### src/rtl/uart_tx_queue.sv
`default_nettype none
// ---------------------------------------------------------------------------
// uart_tx_queue : 8N1 UART transmitter fed from a circular byte queue
// Rev 1.0
// ---------------------------------------------------------------------------
module uart_tx_queue #(
  parameter int CLKS_PER_BIT = 868,
  parameter int DEPTH_LOG2   = 3
) (
  input  logic                  clk,
  input  logic                  reset,
  input  logic                  wr_en,
  input  logic [7:0]            wr_data,
  output logic                  full,
  output logic                  empty,
  output logic [DEPTH_LOG2:0]   count,
  output logic                  overflow,
  output logic                  busy,
  output logic                  tx
);

  localparam int CNT_W  = DEPTH_LOG2 + 1;
  localparam int DEPTH  = 1 << DEPTH_LOG2;
  localparam int BAUD_W = (CLKS_PER_BIT > 1) ? $clog2(CLKS_PER_BIT) : 1;

  localparam logic [BAUD_W-1:0]     BAUD_LAST = BAUD_W'(CLKS_PER_BIT - 1);
  localparam logic [BAUD_W-1:0]     BAUD_ONE  = BAUD_W'(1);
  localparam logic [CNT_W-1:0]      CNT_FULL  = CNT_W'(DEPTH);
  localparam logic [CNT_W-1:0]      CNT_ONE   = CNT_W'(1);
  localparam logic [DEPTH_LOG2-1:0] PTR_ONE   = DEPTH_LOG2'(1);

  typedef enum logic [1:0] {
    IDLE  = 2'd0,
    START = 2'd1,
    DATA  = 2'd2,
    STOP  = 2'd3
  } state_t;

  state_t                state_q,  state_d;
  logic [BAUD_W-1:0]     baud_q,   baud_d;
  logic [2:0]            bit_q,    bit_d;
  logic [7:0]            shift_q,  shift_d;
  logic                  tx_q,     tx_d;
  logic [DEPTH_LOG2-1:0] wr_ptr_q, wr_ptr_d;
  logic [DEPTH_LOG2-1:0] rd_ptr_q, rd_ptr_d;
  logic [CNT_W-1:0]      count_q,  count_d;
  logic [7:0]            mem_q [DEPTH];

  logic baud_done;
  logic push;
  logic pop;

  assign full      = (count_q == CNT_FULL);
  assign empty     = (count_q == '0);
  assign count     = count_q;
  assign overflow  = wr_en & full;
  assign busy      = (state_q != IDLE);
  assign tx        = tx_q;

  assign baud_done = (baud_q == BAUD_LAST);

  // full is judged on the pre-pop count, so a same-cycle pop never frees a slot
  assign push = wr_en & ~full;
  assign pop  = ~empty & ((state_q == IDLE) | ((state_q == STOP) & baud_done));

  always_comb begin
    wr_ptr_d = wr_ptr_q;
    rd_ptr_d = rd_ptr_q;
    count_d  = count_q;
    if (push) begin
      wr_ptr_d = wr_ptr_q + PTR_ONE;
    end
    if (pop) begin
      rd_ptr_d = rd_ptr_q + PTR_ONE;
    end
    if (push && !pop) begin
      count_d = count_q + CNT_ONE;
    end else if (pop && !push) begin
      count_d = count_q - CNT_ONE;
    end
  end

  always_comb begin
    state_d = state_q;
    baud_d  = baud_q + BAUD_ONE;
    bit_d   = bit_q;
    shift_d = shift_q;
    tx_d    = tx_q;
    unique case (state_q)
      IDLE: begin
        baud_d = '0;
        bit_d  = '0;
        tx_d   = 1'b1;
        if (pop) begin
          state_d = START;
          shift_d = mem_q[rd_ptr_q];
          tx_d    = 1'b0;
        end
      end
      START: begin
        if (baud_done) begin
          state_d = DATA;
          baud_d  = '0;
          bit_d   = '0;
          tx_d    = shift_q[0];
        end
      end
      DATA: begin
        if (baud_done) begin
          baud_d = '0;
          if (bit_q == 3'd7) begin
            state_d = STOP;
            tx_d    = 1'b1;
          end else begin
            bit_d   = bit_q + 3'd1;
            shift_d = {1'b0, shift_q[7:1]};
            tx_d    = shift_q[1];
          end
        end
      end
      STOP: begin
        if (baud_done) begin
          baud_d = '0;
          bit_d  = '0;
          if (pop) begin
            state_d = START;
            shift_d = mem_q[rd_ptr_q];
            tx_d    = 1'b0;
          end else begin
            state_d = IDLE;
            tx_d    = 1'b1;
          end
        end
      end
      default: begin
        state_d = IDLE;
        baud_d  = '0;
        bit_d   = '0;
        tx_d    = 1'b1;
      end
    endcase
  end

  always_ff @(posedge clk or negedge reset) begin
    if (!reset) begin
      state_q  <= IDLE;
      baud_q   <= '0;
      bit_q    <= '0;
      shift_q  <= '0;
      tx_q     <= 1'b1;
      wr_ptr_q <= '0;
      rd_ptr_q <= '0;
      count_q  <= '0;
    end else begin
      state_q  <= state_d;
      baud_q   <= baud_d;
      bit_q    <= bit_d;
      shift_q  <= shift_d;
      tx_q     <= tx_d;
      wr_ptr_q <= wr_ptr_d;
      rd_ptr_q <= rd_ptr_d;
      count_q  <= count_d;
    end
  end

  // Storage is left uncleared by reset; count/pointers define what is valid
  always_ff @(posedge clk) begin
    if (push) begin
      mem_q[wr_ptr_q] <= wr_data;
    end
  end

endmodule
`default_nettype wire

### config.mk
export PLATFORM = ihp-sg13g2
export DESIGN_NAME = uart_tx_queue
export DESIGN_NICKNAME = d
export VERILOG_FILES = /design/src/rtl/uart_tx_queue.sv
export SDC_FILE = /design/constraint.sdc
export NUM_CORES = 1
export LEC_CHECK = 0
export BUFFER_PORTS_ARGS = -buffer_cell sg13g2_buf_2
export CAP_MARGIN = 25
export CORE_MARGIN = 24
export CORE_UTILIZATION = 40
export CTS_BUF_LIST = sg13g2_buf_8 sg13g2_buf_16
export CTS_CLUSTER_DIAMETER = 50
export CTS_CLUSTER_SIZE = 5
export DETAILED_ROUTE_END_ITERATION = 8
export MAX_ROUTING_LAYER = Metal4
export PLACE_DENSITY = 0.63
export SYNTH_ARGS = -nofsm -noshare
export SYNTH_HDL_FRONTEND = slang
export SYNTH_SLANG_ARGS = --single-unit
### constraint.sdc
create_clock -name clk -period 2 [get_ports clk]
set_input_delay 0.1 -clock clk [delete_from_list [all_inputs] [get_ports clk]]
set_output_delay 0.1 -clock clk [all_outputs]
set_load 0.02 [all_outputs]
# [Word level (Yosys, flattened, before mapping)]
# Memory sizes are Yosys's and may differ from the RTL's.
# Index checks and enable logic that the tools add are counted.
[totals] register_bits=34 ram_bits=64 input_bits=11 out_inout_bits=9 elab_cells=78 n_memories=1
[mem_list] name="mem_q" depth=8 width=8 rd=1 rd_clocked_by_memory_dff=0 write_ports=1 line="47" text="logic [7:0] mem_q [DEPTH];"
[op_classes] addsub=6 n_eq_ne=13 mux=28 n_bitwise=7 n_reduce_logical=15
[op_table] operator="two-way mux 8 bit" count=4
[op_table] operator="case mux 8 bit (3 select lines)" count=1
[op_table] operator="case mux 10 bit (2 select lines)" count=1
[op_table] operator="!= test 2 bit (second input constant)" count=6
[op_table] operator="adder 10 x 1 -> 10 bit (second input constant)" count=1
[op_table] operator="equality test 10 bit (second input constant)" count=1
[op_table] operator="two-way mux 10 bit" count=1
[op_table] operator="two-way mux 2 bit" count=5
[op_table] operator="adder 3 x 1 -> 3 bit (second input constant)" count=3
[op_table] operator="two-way mux 3 bit" count=3
[op_table] operator="case mux 3 bit (3 select lines)" count=1
[op_table] operator="two-way mux 1 bit" count=8
[op_table] operator="two-way mux 4 bit" count=2
[op_table] operator="case mux 2 bit (4 select lines)" count=1
[op_table] operator="AND reduction 3 bit" count=2
[op_table] operator="AND reduction 5 bit" count=1
[op_table] operator="adder 4 x 1 -> 4 bit (second input constant)" count=1
[op_table] operator="AND 1 bit" count=4
[op_table] operator="equality test 2 bit (second input constant)" count=2
[op_table] operator="equality test 4 bit (second input constant)" count=1
[op_table] operator="zero test 4 bit" count=1
[op_table] operator="case mux 1 bit (4 select lines)" count=1
[op_table] operator="AND reduction 4 bit" count=1
[op_table] operator="nonzero test 2 bit" count=2
[op_table] operator="12 further kinds" count=15

# [Depth between registers and ports, before layout]
# Gate-level depths: netlist of run 1.
[logic_depth] depth_word=7 mapped_depth=8

# [Worst setup path before layout of run 1]
# OpenSTA, ideal clock, no wires.
[synth_timing] kind="reg-to-reg" start="register count_q[0] (netlist: count[0])" end="register count_q[2] (netlist: count[2])" setup_time_ps=128 arrival_time_ps=1176 required_ps=1872 slack_ps=696 path_stages_with_launch=8 path_buffers=2 path_cell_list="dfrbpq_1 -> buf_8 -> nor4_2 -> nand2b_1 -> o21ai_1 -> buf_4 -> mux2_1 -> xnor2_1"
[synth_via] elab_chain_cells=6
[synth_lines] element="start, declared" line="46" text="logic [CNT_W-1:0] count_q, count_d;"
[synth_lines] element="start signal, assigned" line="162" text="count_q <= count_d;"
[synth_lines] element="zero test 4 bit (*)" line="54" text="assign empty = (count_q == '0);"
[synth_lines] element="net empty" line="15" text="output logic empty,"
[synth_lines] element="inverter 1 bit (*)" line="64" text="assign pop = ~empty & ((state_q == IDLE) | ((state_q == STOP) & baud_done));"
[synth_lines] element="AND 1 bit (*)" line="64"
[synth_lines] element="zero test 1 bit" line="76" text="if (push && !pop) begin"
[synth_lines] element="logical AND 1 bit" line="76"
[synth_lines] element="two-way mux 4 bit or nonzero test 2 bit (tied branches)"
# Mark *: on every way through the listed nets, which the timed path passes. The rest lies on a longest branch. The select of a mux whose other input is x is not followed.
# A chain may end at the register's enable or synchronous reset.

# [Worst setup path in the final report of run 1]
[layout_timing] start="register count_q[1] (netlist: count[1])" end="memory mem_q[7][5]"
[layout_via] elab_chain_cells=5
[layout_lines] element="equality test 4 bit" line="53" text="assign full = (count_q == CNT_FULL);"
[layout_lines] element="inverter 1 bit" line="63" text="assign push = wr_en & ~full;"
[layout_lines] element="AND 1 bit" line="63"
[layout_lines] element="two-way mux 1 bit" line="168" text="if (push) begin"
[layout_lines] element="two-way mux 1 bit (not written as such)" line="169" text="mem_q[wr_ptr_q] <= wr_data;"
[layout_lines] element="end, declared" line="47"
# Every way passes these cells.

==> results of run 1 <==
sequential cells by signal, indices dropped and copies added, names as in the netlist:
register,count
mem_q,64
baud_q,10
shift_q,8
count,4
bit_q,3
rd_ptr_q,3
wr_ptr_q,3
state_q,2
tx,1
through the flow:
stage / area (sq um) / hold slack, ns / power, uW / std cells
floorplan: 9050 / 0.1970 / 5874 / 436
global placement: 9021 / 0.2834 / 6207 / 443
detailed placement: 9021 / 0.2933 / 6259 / 443
CTS: 9847 / 0.03742 / 8101 / 474
global route: 9847 / 0.02293 / 8414 / 474
finish: 9847 / 0.05442 / 8025 / 474
critical path: stages (launching register included):
cell and delay [ns]:
dfrbpq_1 0.25, nor3_1 0.11, and2_1 0.12, nor3_2 0.19
nand3_1 0.60, mux2_1 0.25
power groups by stage:
stage | clock network, uW | logic [uW] | registers, uW
2_1_floorplan | 0 | 1810 | 4070
3_3_place_gp | 0 | 1970 | 4240
3_5_place_dp | 0 | 2010 | 4250
5_1_grt | 1930 | 2180 | 4300
6_report | 1820 | 1990 | 4220
4_1_cts | 1850 | 2030 | 4230
kinds of logic after synthesis:
family | count (synthesis) | synth area share [%]
flip-flops | 98 | 55.87
multiplexers | 91 | 22.93
AND/OR/NAND/NOR | 85 | 9.037
buffers and inverters | 47 | 5.194
AO/OA/AOI/OAI | 31 | 3.505
XOR/XNOR | 20 | 3.378
other | 1 | 0.08446
metal layers:
metal	GRT usage, %	wire [um]	vias up
Metal1	-	-	1527
Metal5	-	0	-
Metal4	0	226	0
Metal2	11.84	6907	1273
Metal3	7.811	5838	25
area by class of cell:
type / instances / area (sq um)
clock buffers: 17 / 749.3
clock inverters: 14 / 76.20
fillers: 1191 / 11180
inverters: 11 / 59.88
multi-input cells: 227 / 3338
flip-flops and latches: 98 / 4801
tie cells: 64 / 464.5
repair buffers: 43 / 357.4
cell usage in the layout (no fill, tap or decap), types with 2 or more instances in the layout:
master	Yosys	final
o21ai_1	7	7
nor3_2	2	2
nand3_1	10	10
and2_1	5	5
nand2b_1	4	4
nor3_1	5	5
buf_16	0	16
xor2_1	6	6
nor2b_1	11	11
buf_1	16	21
dfrbpq_1	98	98
mux2_1	75	75
mux4_1	16	16
buf_2	7	21
or2_1	2	2
xnor2_1	14	14
and4_1	3	3
nand4_1	4	4
inv_1	11	25
a21oi_1	19	19
a21o_1	2	2
nor2_1	22	22
nand2_1	11	11
tiehi	1	64
worst min path at each step:
| stage | slack (ns) | from | end | depth (start not counted) |
|---|---|---|---|---|
| 4_1_cts | 0.04 | reset | count[2] | 1 |
| 5_1_grt | 0.02 | reset | count[2] | 1 |
| 2_1_floorplan | 0.20 | reset | baud_q[0] | 0 |
| 3_3_place_gp | 0.28 | bit_q[1] | bit_q[1] | 2 |
| 6_report | 0.05 | reset | count[2] | 1 |
| 3_5_place_dp | 0.29 | bit_q[1] | bit_q[1] | 2 |
==> flow_summary.toml, run 1 <==
[cells_and_area]
fin_nets = 473
antenna_cells = 0
area_growth_syn_to_layout_pct = 14.59
fin_util_pct = 46.82
layout-drive-gt1-share_pct = 9.283

[place]
io_buffers = 19
hpwl_um = 8908
place.gp.congestion = 0.5822
pre_cts_ws_ns = 0.3243

[timing]
fmax_mhz = 601.6
rsz0062_at_grt = "no"
setup_viol = 0
slew_viol_final = 0
period_share_pct = 83.11
tightest_slew_ns = 0.7982
fin_crit_ns = 1.662
finalSetupTns_ns = 0
slew_headroom_pct = 68.17
finalHoldViolCount = 0
fanout_violations = 1
skew_ns = 0.009431
fin_ws_ns = 0.3379

[route]
dr.pass1.iters = 4
wl_per_cell_um = 27.37
antenna_left = 0
drt-initial-drc-count = 94
vias = 2825
routed_wl_um = 12970
drc = 0
routed_via_density = 5.960

[critical_path]
reg2reg_depth = 5
required_ns = 2.17
start_kind = "flop"
reg2reg_from = "count[1]"
worstSetupEndpointType = "flop"
critical_path_class = "reg -> reg"
cp_max_fo = 8
r2r_slack_ns = 0.34
worstSetupEndpoint = "mem_q[7][5]"
arrival_ns = 1.83
critPathLaunch = "count[1]"
r2r_end = "mem_q[7][5]"

[clocking]
clk_pin_slew_ns = 0.03
cts_htree_levels = 4
ctsResizeCount = 0
clock_latency_ns = 0.30
cts_tree = "built"
cts_buffer_depth = 2
numCtsBuffers = 17
postCtsSetupBuffers = 0
clkSinkCount = 98
cts_root_buffer = "buf_8"
cts_hold_buf = 0

[floorplanning]
die_y_um = 194.6
rows = 38
dieArea_sq_mm = 0.03786
die_w_um = 194.6
tap-cell-count = 0
io_pins = 20
core_sq_mm = 0.02103
start_util_pct = 40.86

[pwr]
switching_share_pct = 21.41
p_int_uw = 6306
pwr-share-seq_pct = 52.5
vdd_drop_max_mv = 4.867
power_density_mw_per_mm2 = 815.0
p_sw_uw = 1718
combPwrFrac_pct = 24.8
leakage_uw = 0.7593
p_clk_share_pct = 22.6

[grt]
grt_pass1_vias = 3139
grt_overflow_total = 0
grt_pass1_wl_um = 20890
grt_usage_pct = 6.659
grt_max_degree = 17
antenna_found_initial = 0

[synth]
yosys-top-cells-area = "dfrbpq_1 56%, mux2_1 16%, mux4_1 7.1%, xnor2_1 2.4%, a21oi_1 2.0%"
synthCells = 373
ys_top_cells_by_count = "98 x dfrbpq_1, 75 x mux2_1, 22 x nor2_1"
yosysWarnings = 1
synth.avg_cell_area_sq_um = 23.04
yosysMostFrequentCell = "dfrbpq_1"
synth_top_cell_area_share_pct = 55.87
yosys.area.top_type = "dfrbpq_1"
syn-cell-area_sq_mm = 0.008593
ys.flop_type = "dfrbpq_1"
yosysSeqAreaShare_pct = 55.87
ys_ff_latch = 98
synth.distinct_cells = 34

[run_status]
violations = "max-fanout violations"
outcome = "complete, but fails checks"

[flow_run]
maxCapViolations = 0

[hold_path]
hp-class = "in -> async"
Power figures use the tool's default switching activity.
==> run 2, diff against run 1 <==
==> constraint.sdc (replaced) <==
create_clock -name clk -period 1.7 [get_ports clk]
set_input_delay 0.085 -clock clk [delete_from_list [all_inputs] [get_ports clk]]
set_output_delay 0.085 -clock clk [all_outputs]
set_load 0.02 [all_outputs]
==> flow_summary.toml, run 2 (synthesis gave the netlist of run 1 again) <==
[critical_path]
arrival_ns = 1.71
slowest_stage = "nand3_1"
required_ns = 1.87
path_cells = "nor3_1 > and2_1 > nor3_2 > nand3_1 > mux2_1"
start_kind = "flop"
cpPeakStageDelay_ns = 0.58
worstSetupEndpointType = "flop"
critical_path_class = "reg -> reg"
cp_max_fo = 8

[clocking]
postCtsSetupBuffers = 0
cts_htree_levels = 4
clock_latency_ns = 0.29
cts_root_buffer = "buf_8"
clk_pin_slew_ns = 0.03
cts_hold_buf = 0
cts_tree = "built"
cts_buffer_depth = 2
ctsResizeCount = 0
clkSinkCount = 98
numCtsBuffers = 17

[cells_and_area]
fin_util_pct = 47.08
fin_nets = 479
largest_reg_flops = 64
area_growth_syn_to_layout_pct = 15.20
layout_common_cells = "98 x dfrbpq_1, 75 x mux2_1, 64 x tiehi, 27 x buf_1, 25 x inv_1"
layout_commonest_cell = "dfrbpq_1"
reg_top3 = "mem_q: 64 flops, baud_q: 10 flops, shift_q: 8 flops"
fillers = 1167
regMostFlops = "mem_q"
antenna_cells = 0
fin_area_sq_mm = 0.009899
layout-drive-gt1-share_pct = 9.167

[timing]
fin_crit_ns = 1.539
rsz0062_at_grt = "no"
slew_headroom_pct = 71.42
setup_viol = 0
finalHoldViolCount = 0
slew_viol_final = 0
period_share_pct = 90.50
finalSetupTns_ns = 0
skew_ns = 0.005427
fin_ws_ns = 0.1614
fmax_mhz = 650.0
fanout_violations = 1
tightest_slew_ns = 0.7165

[floorplanning]
die_w_um = 194.6
dieArea_sq_mm = 0.03786
core_sq_mm = 0.02103
tap-cell-count = 0
rows = 38
io_pins = 20
start_util_pct = 40.86
die_y_um = 194.6

[pwr]
combPwrFrac_pct = 25.8
p_sw_uw = 2058
power_density_mw_per_mm2 = 959.2
p_int_uw = 7437
pwr-share-seq_pct = 51.7
leakage_uw = 0.7623
p_clk_share_pct = 22.5
switching_share_pct = 21.67
vdd_drop_max_mv = 9.592

[run_status]
outcome = "complete, but fails checks"
violations = "max-fanout violations"

[flow_run]
maxCapViolations = 0

[route]
routed_via_density = 5.960
antenna_left = 0
drt-initial-drc-count = 210
wl_per_cell_um = 27.20
routed_wl_um = 13060
drc = 0
dr.pass1.iters = 4
vias = 2861

[hold_path]
hp-class = "in -> async"

[grt]
grt_overflow_total = 0
grt_max_degree = 17
antenna_found_initial = 0
grt_pass1_vias = 3058
grt_pass1_wl_um = 20920
grt_usage_pct = 6.599

[place]
pre_cts_ws_ns = 0.1846
hpwl_um = 9493
postPlaceCellArea_sq_mm = 0.009074
place.gp.congestion = 0.5788
io_buffers = 19
==> run 2: power by group through the flow <==
stage          clock (uW)  combinational (uW)  sequential (uW)
3_3_place_gp            0                2430             4920
6_report             2140                2450             4910
3_5_place_dp            0                2470             4950
2_1_floorplan           0                2120             4790
5_1_grt              2250                2700             5000
4_1_cts              2170                2490             4920
==> run 2: path summary, 6_finish.rpt <==
kind	startpoint	to	slack, ns	cells past startpoint
setup / recovery	count[0]	mem_q[1][0]	0.16	5
hold / removal	reset	state_q[0]	0.03	1
setup reg to reg	count[0]	mem_q[1][0]	0.16	5
hold reg to reg	bit_q[1]	bit_q[1]	0.31	2
max in group asynchronous	reset	shift_q[7]	1.19	3
min in group clk	wr_data[1]	mem_q[3][1]	0.04	2
==> run 2: layer usage <==
metal / vias up / GRT usage, % / routed length (um)
Metal3: 34 / 7.668 / 5881
Metal4: 0 / 0.05736 / 207
Metal1: 1532 / - / -
Metal5: - / - / 0
Metal2: 1295 / 11.77 / 6968
==> run 2: cell type report <==
type	count	area, sq um	share of cell area (%)
Tie cell	64	464.5	4.692
Multi-Input combinational cell	227	3338	33.72
Timing Repair Buffer	49	410.1	4.142
Clock inverter	14	76.20	0.7698
Clock buffer	17	749.3	7.570
Inverter	11	59.88	0.6048
Sequential cell	98	4801	48.50
==> run 2: through the flow <==
step	hold slack (ns)	instances	power [uW]
final	0.03261	480	9495
after floorplan	0.1820	436	6910
after CTS	0.01099	480	9580
after global placement	0.2827	449	7351
after global routing	0.008630	480	9954
after detailed placement	0.2985	449	7412
==> run 2: critical path: cells and delay by family, from the launching register on <==
kind / cells / cell delay (ns)
flops: 1 / 0.20
mux: 1 / 0.26
simple gates: 4 / 0.96
==> run 3, diff against run 2 <==
==> config.mk (replaced) <==
export PLATFORM = ihp-sg13g2
export DESIGN_NAME = uart_tx_queue
export DESIGN_NICKNAME = d
export VERILOG_FILES = /design/src/rtl/uart_tx_queue.sv
export SDC_FILE = /design/constraint.sdc
export NUM_CORES = 1
export LEC_CHECK = 0
export CAP_MARGIN = 25
export CORE_MARGIN = 24
export CORE_UTILIZATION = 40
export CTS_BUF_LIST = sg13g2_buf_8 sg13g2_buf_16
export CTS_CLUSTER_DIAMETER = 50
export CTS_CLUSTER_SIZE = 5
export DETAILED_ROUTE_END_ITERATION = 8
export DONT_BUFFER_PORTS = 1
export PLACE_DENSITY = 0.62
export SYNTH_ARGS = -nofsm -noshare
export SYNTH_HDL_FRONTEND = slang
export SYNTH_SLANG_ARGS = --single-unit
==> flow_summary.toml, run 3 (synthesis gave the netlist of run 1 again) <==
[run_status]
outcome = "complete, but fails checks"
violations = "max-fanout violations"

[cells_and_area]
multi_input_area_sq_mm = 0.003338
fillers = 1139
antenna_cells = 0
ff_latch_area_sq_mm = 0.004801
layout-drive-gt1-share_pct = 5.649
fin_area_sq_mm = 0.009936
largest_reg_flops = 64
fin_nets = 477
reg_top3 = "mem_q: 64 flops, baud_q: 10 flops, shift_q: 8 flops"
layout_commonest_cell = "dfrbpq_1"
area_growth_syn_to_layout_pct = 15.62
layout_common_cells = "98 x dfrbpq_1, 75 x mux2_1, 64 x tiehi, 32 x buf_1, 25 x inv_1"
regMostFlops = "mem_q"

[floorplanning]
dieArea_sq_mm = 0.03786
rows = 38
tap-cell-count = 0
io_pins = 20
start_util_pct = 40.86
die_y_um = 194.6
core_sq_mm = 0.02103
die_w_um = 194.6

[critical_path]
critical_path_class = "reg -> reg"
r2r_slack_ns = 0.26
worstSetupEndpointType = "flop"
required_ns = 1.87
r2r_end = "shift_q[4]"
reg2reg_depth = 6
reg2reg_from = "baud_q[0]"
cp_max_fo = 8
start_kind = "flop"
arrival_ns = 1.62

[hold_path]
hold_end = "overflow"
min_from = "wr_en"
hold-path-cell-count = 1
hp-class = "in -> out"

[clocking]
cts_tree = "built"
cts_buffer_depth = 2
clock_latency_ns = 0.30
clk_pin_slew_ns = 0.03
cts_root_buffer = "buf_8"
clkSinkCount = 98
postCtsSetupBuffers = 0
numCtsBuffers = 17
cts_htree_levels = 4

[timing]
slew_headroom_pct = 69.91
fin_ws_ns = 0.2557
finalHoldViolCount = 0
fmax_mhz = 692.4
skew_ns = 0.01346
fin_crit_ns = 1.444
period_share_pct = 84.96
tightest_slew_ns = 0.7546
setup_viol = 0
slew_viol_final = 0
fanout_violations = 1
rsz0062_at_grt = "no"
finalSetupTns_ns = 0

[grt]
grt_usage_pct = 4.696
grt_max_degree = 35
antenna_found_initial = 0
grt_pass1_vias = 2998
grt_pass1_wl_um = 20410
grt_overflow_total = 0

[flow_run]
maxCapViolations = 0

[route]
routed-wl-metal3_um = 5923
dr.pass1.iters = 4
route.metal4.wl_um = 168
drt-initial-drc-count = 125
routed_via_density = 5.877
routed_wl_um = 12920
drc = 0
vias = 2809
antenna_left = 0
wl_metal2_um = 6824
wl_per_cell_um = 27.02

[pwr]
vdd_drop_max_mv = 5.338
leakage_uw = 0.7653
power_density_mw_per_mm2 = 949.9

[place]
hpwl_um = 8868
postPlaceCellArea_sq_mm = 0.008903
place.gp.congestion = 0.4636
io_buffers = 0
pre_cts_ws_ns = 0.1984
[run 3: area by class of cell]
cell class | count | share of cell area (%)
clock buffer | 17 | 7.542
clock inverter | 14 | 0.7670
inverter | 11 | 0.6026
multi-input combinational | 227 | 33.60
sequential | 98 | 48.32
tie | 64 | 4.675
timing repair buffer | 47 | 4.492
[run 3: power by group]
group / switching [uW] / total, uW / internal [uW]
logic: 938 / 2390 / 1450
registers: 383 / 4910 / 4530
clock network: 709 / 2140 / 1430
total: 2030 / 9440 / 7410
[run 3: layer usage]
metal   up-vias  global-route usage [%]  share of wire (%)
Metal1     1526                       -                  -
Metal2     1256                   11.35                 53
Metal3       27                   7.802                 46
Metal4        0                       0                1.3
Metal5        -                       0                  0
[run 3: critical path, stage by stage (launching register included)]
cell,delay [ns]
dfrbpq_1,0.24
and4_1,0.19
nand4_1,0.19
buf_1,0.16
o21ai_1,0.10
buf_1,0.23
mux2_1,0.21
[run 3: what timing repair did]
item / CTS / global route
gates resized for setup: 0 / 0
hold buffers: 10 / 0
endpoints found under the hold margin: 102 / 0
[run 3: stage by stage]
stage | utilization, % | power [uW] | hold WS (ns) | instances
after floorplan | - | 6910 | 0.1820 | 436
after global placement | 42.34 | 7259 | 0.2076 | 431
after detailed placement | 42.34 | 7319 | 0.2052 | 431
after CTS | 47.04 | 9531 | 0.2834 | 472
after global routing | 47.25 | 9903 | 0.2888 | 478
final | 47.25 | 9438 | 0.2838 | 478
[run 3: how the worst max path moves through the flow]
stage                    from           to  slack, ns  depth (start not counted)
floorplan            count[0]     count[2]       0.40                          7
global placement     count[0]  mem_q[6][1]       0.29                          4
detailed placement   count[0]  mem_q[6][5]       0.20                          4
CTS                  count[0]  mem_q[6][5]       0.17                          4
global route         count[0]  mem_q[6][5]       0.09                          4
finish              baud_q[0]   shift_q[4]       0.26                          6
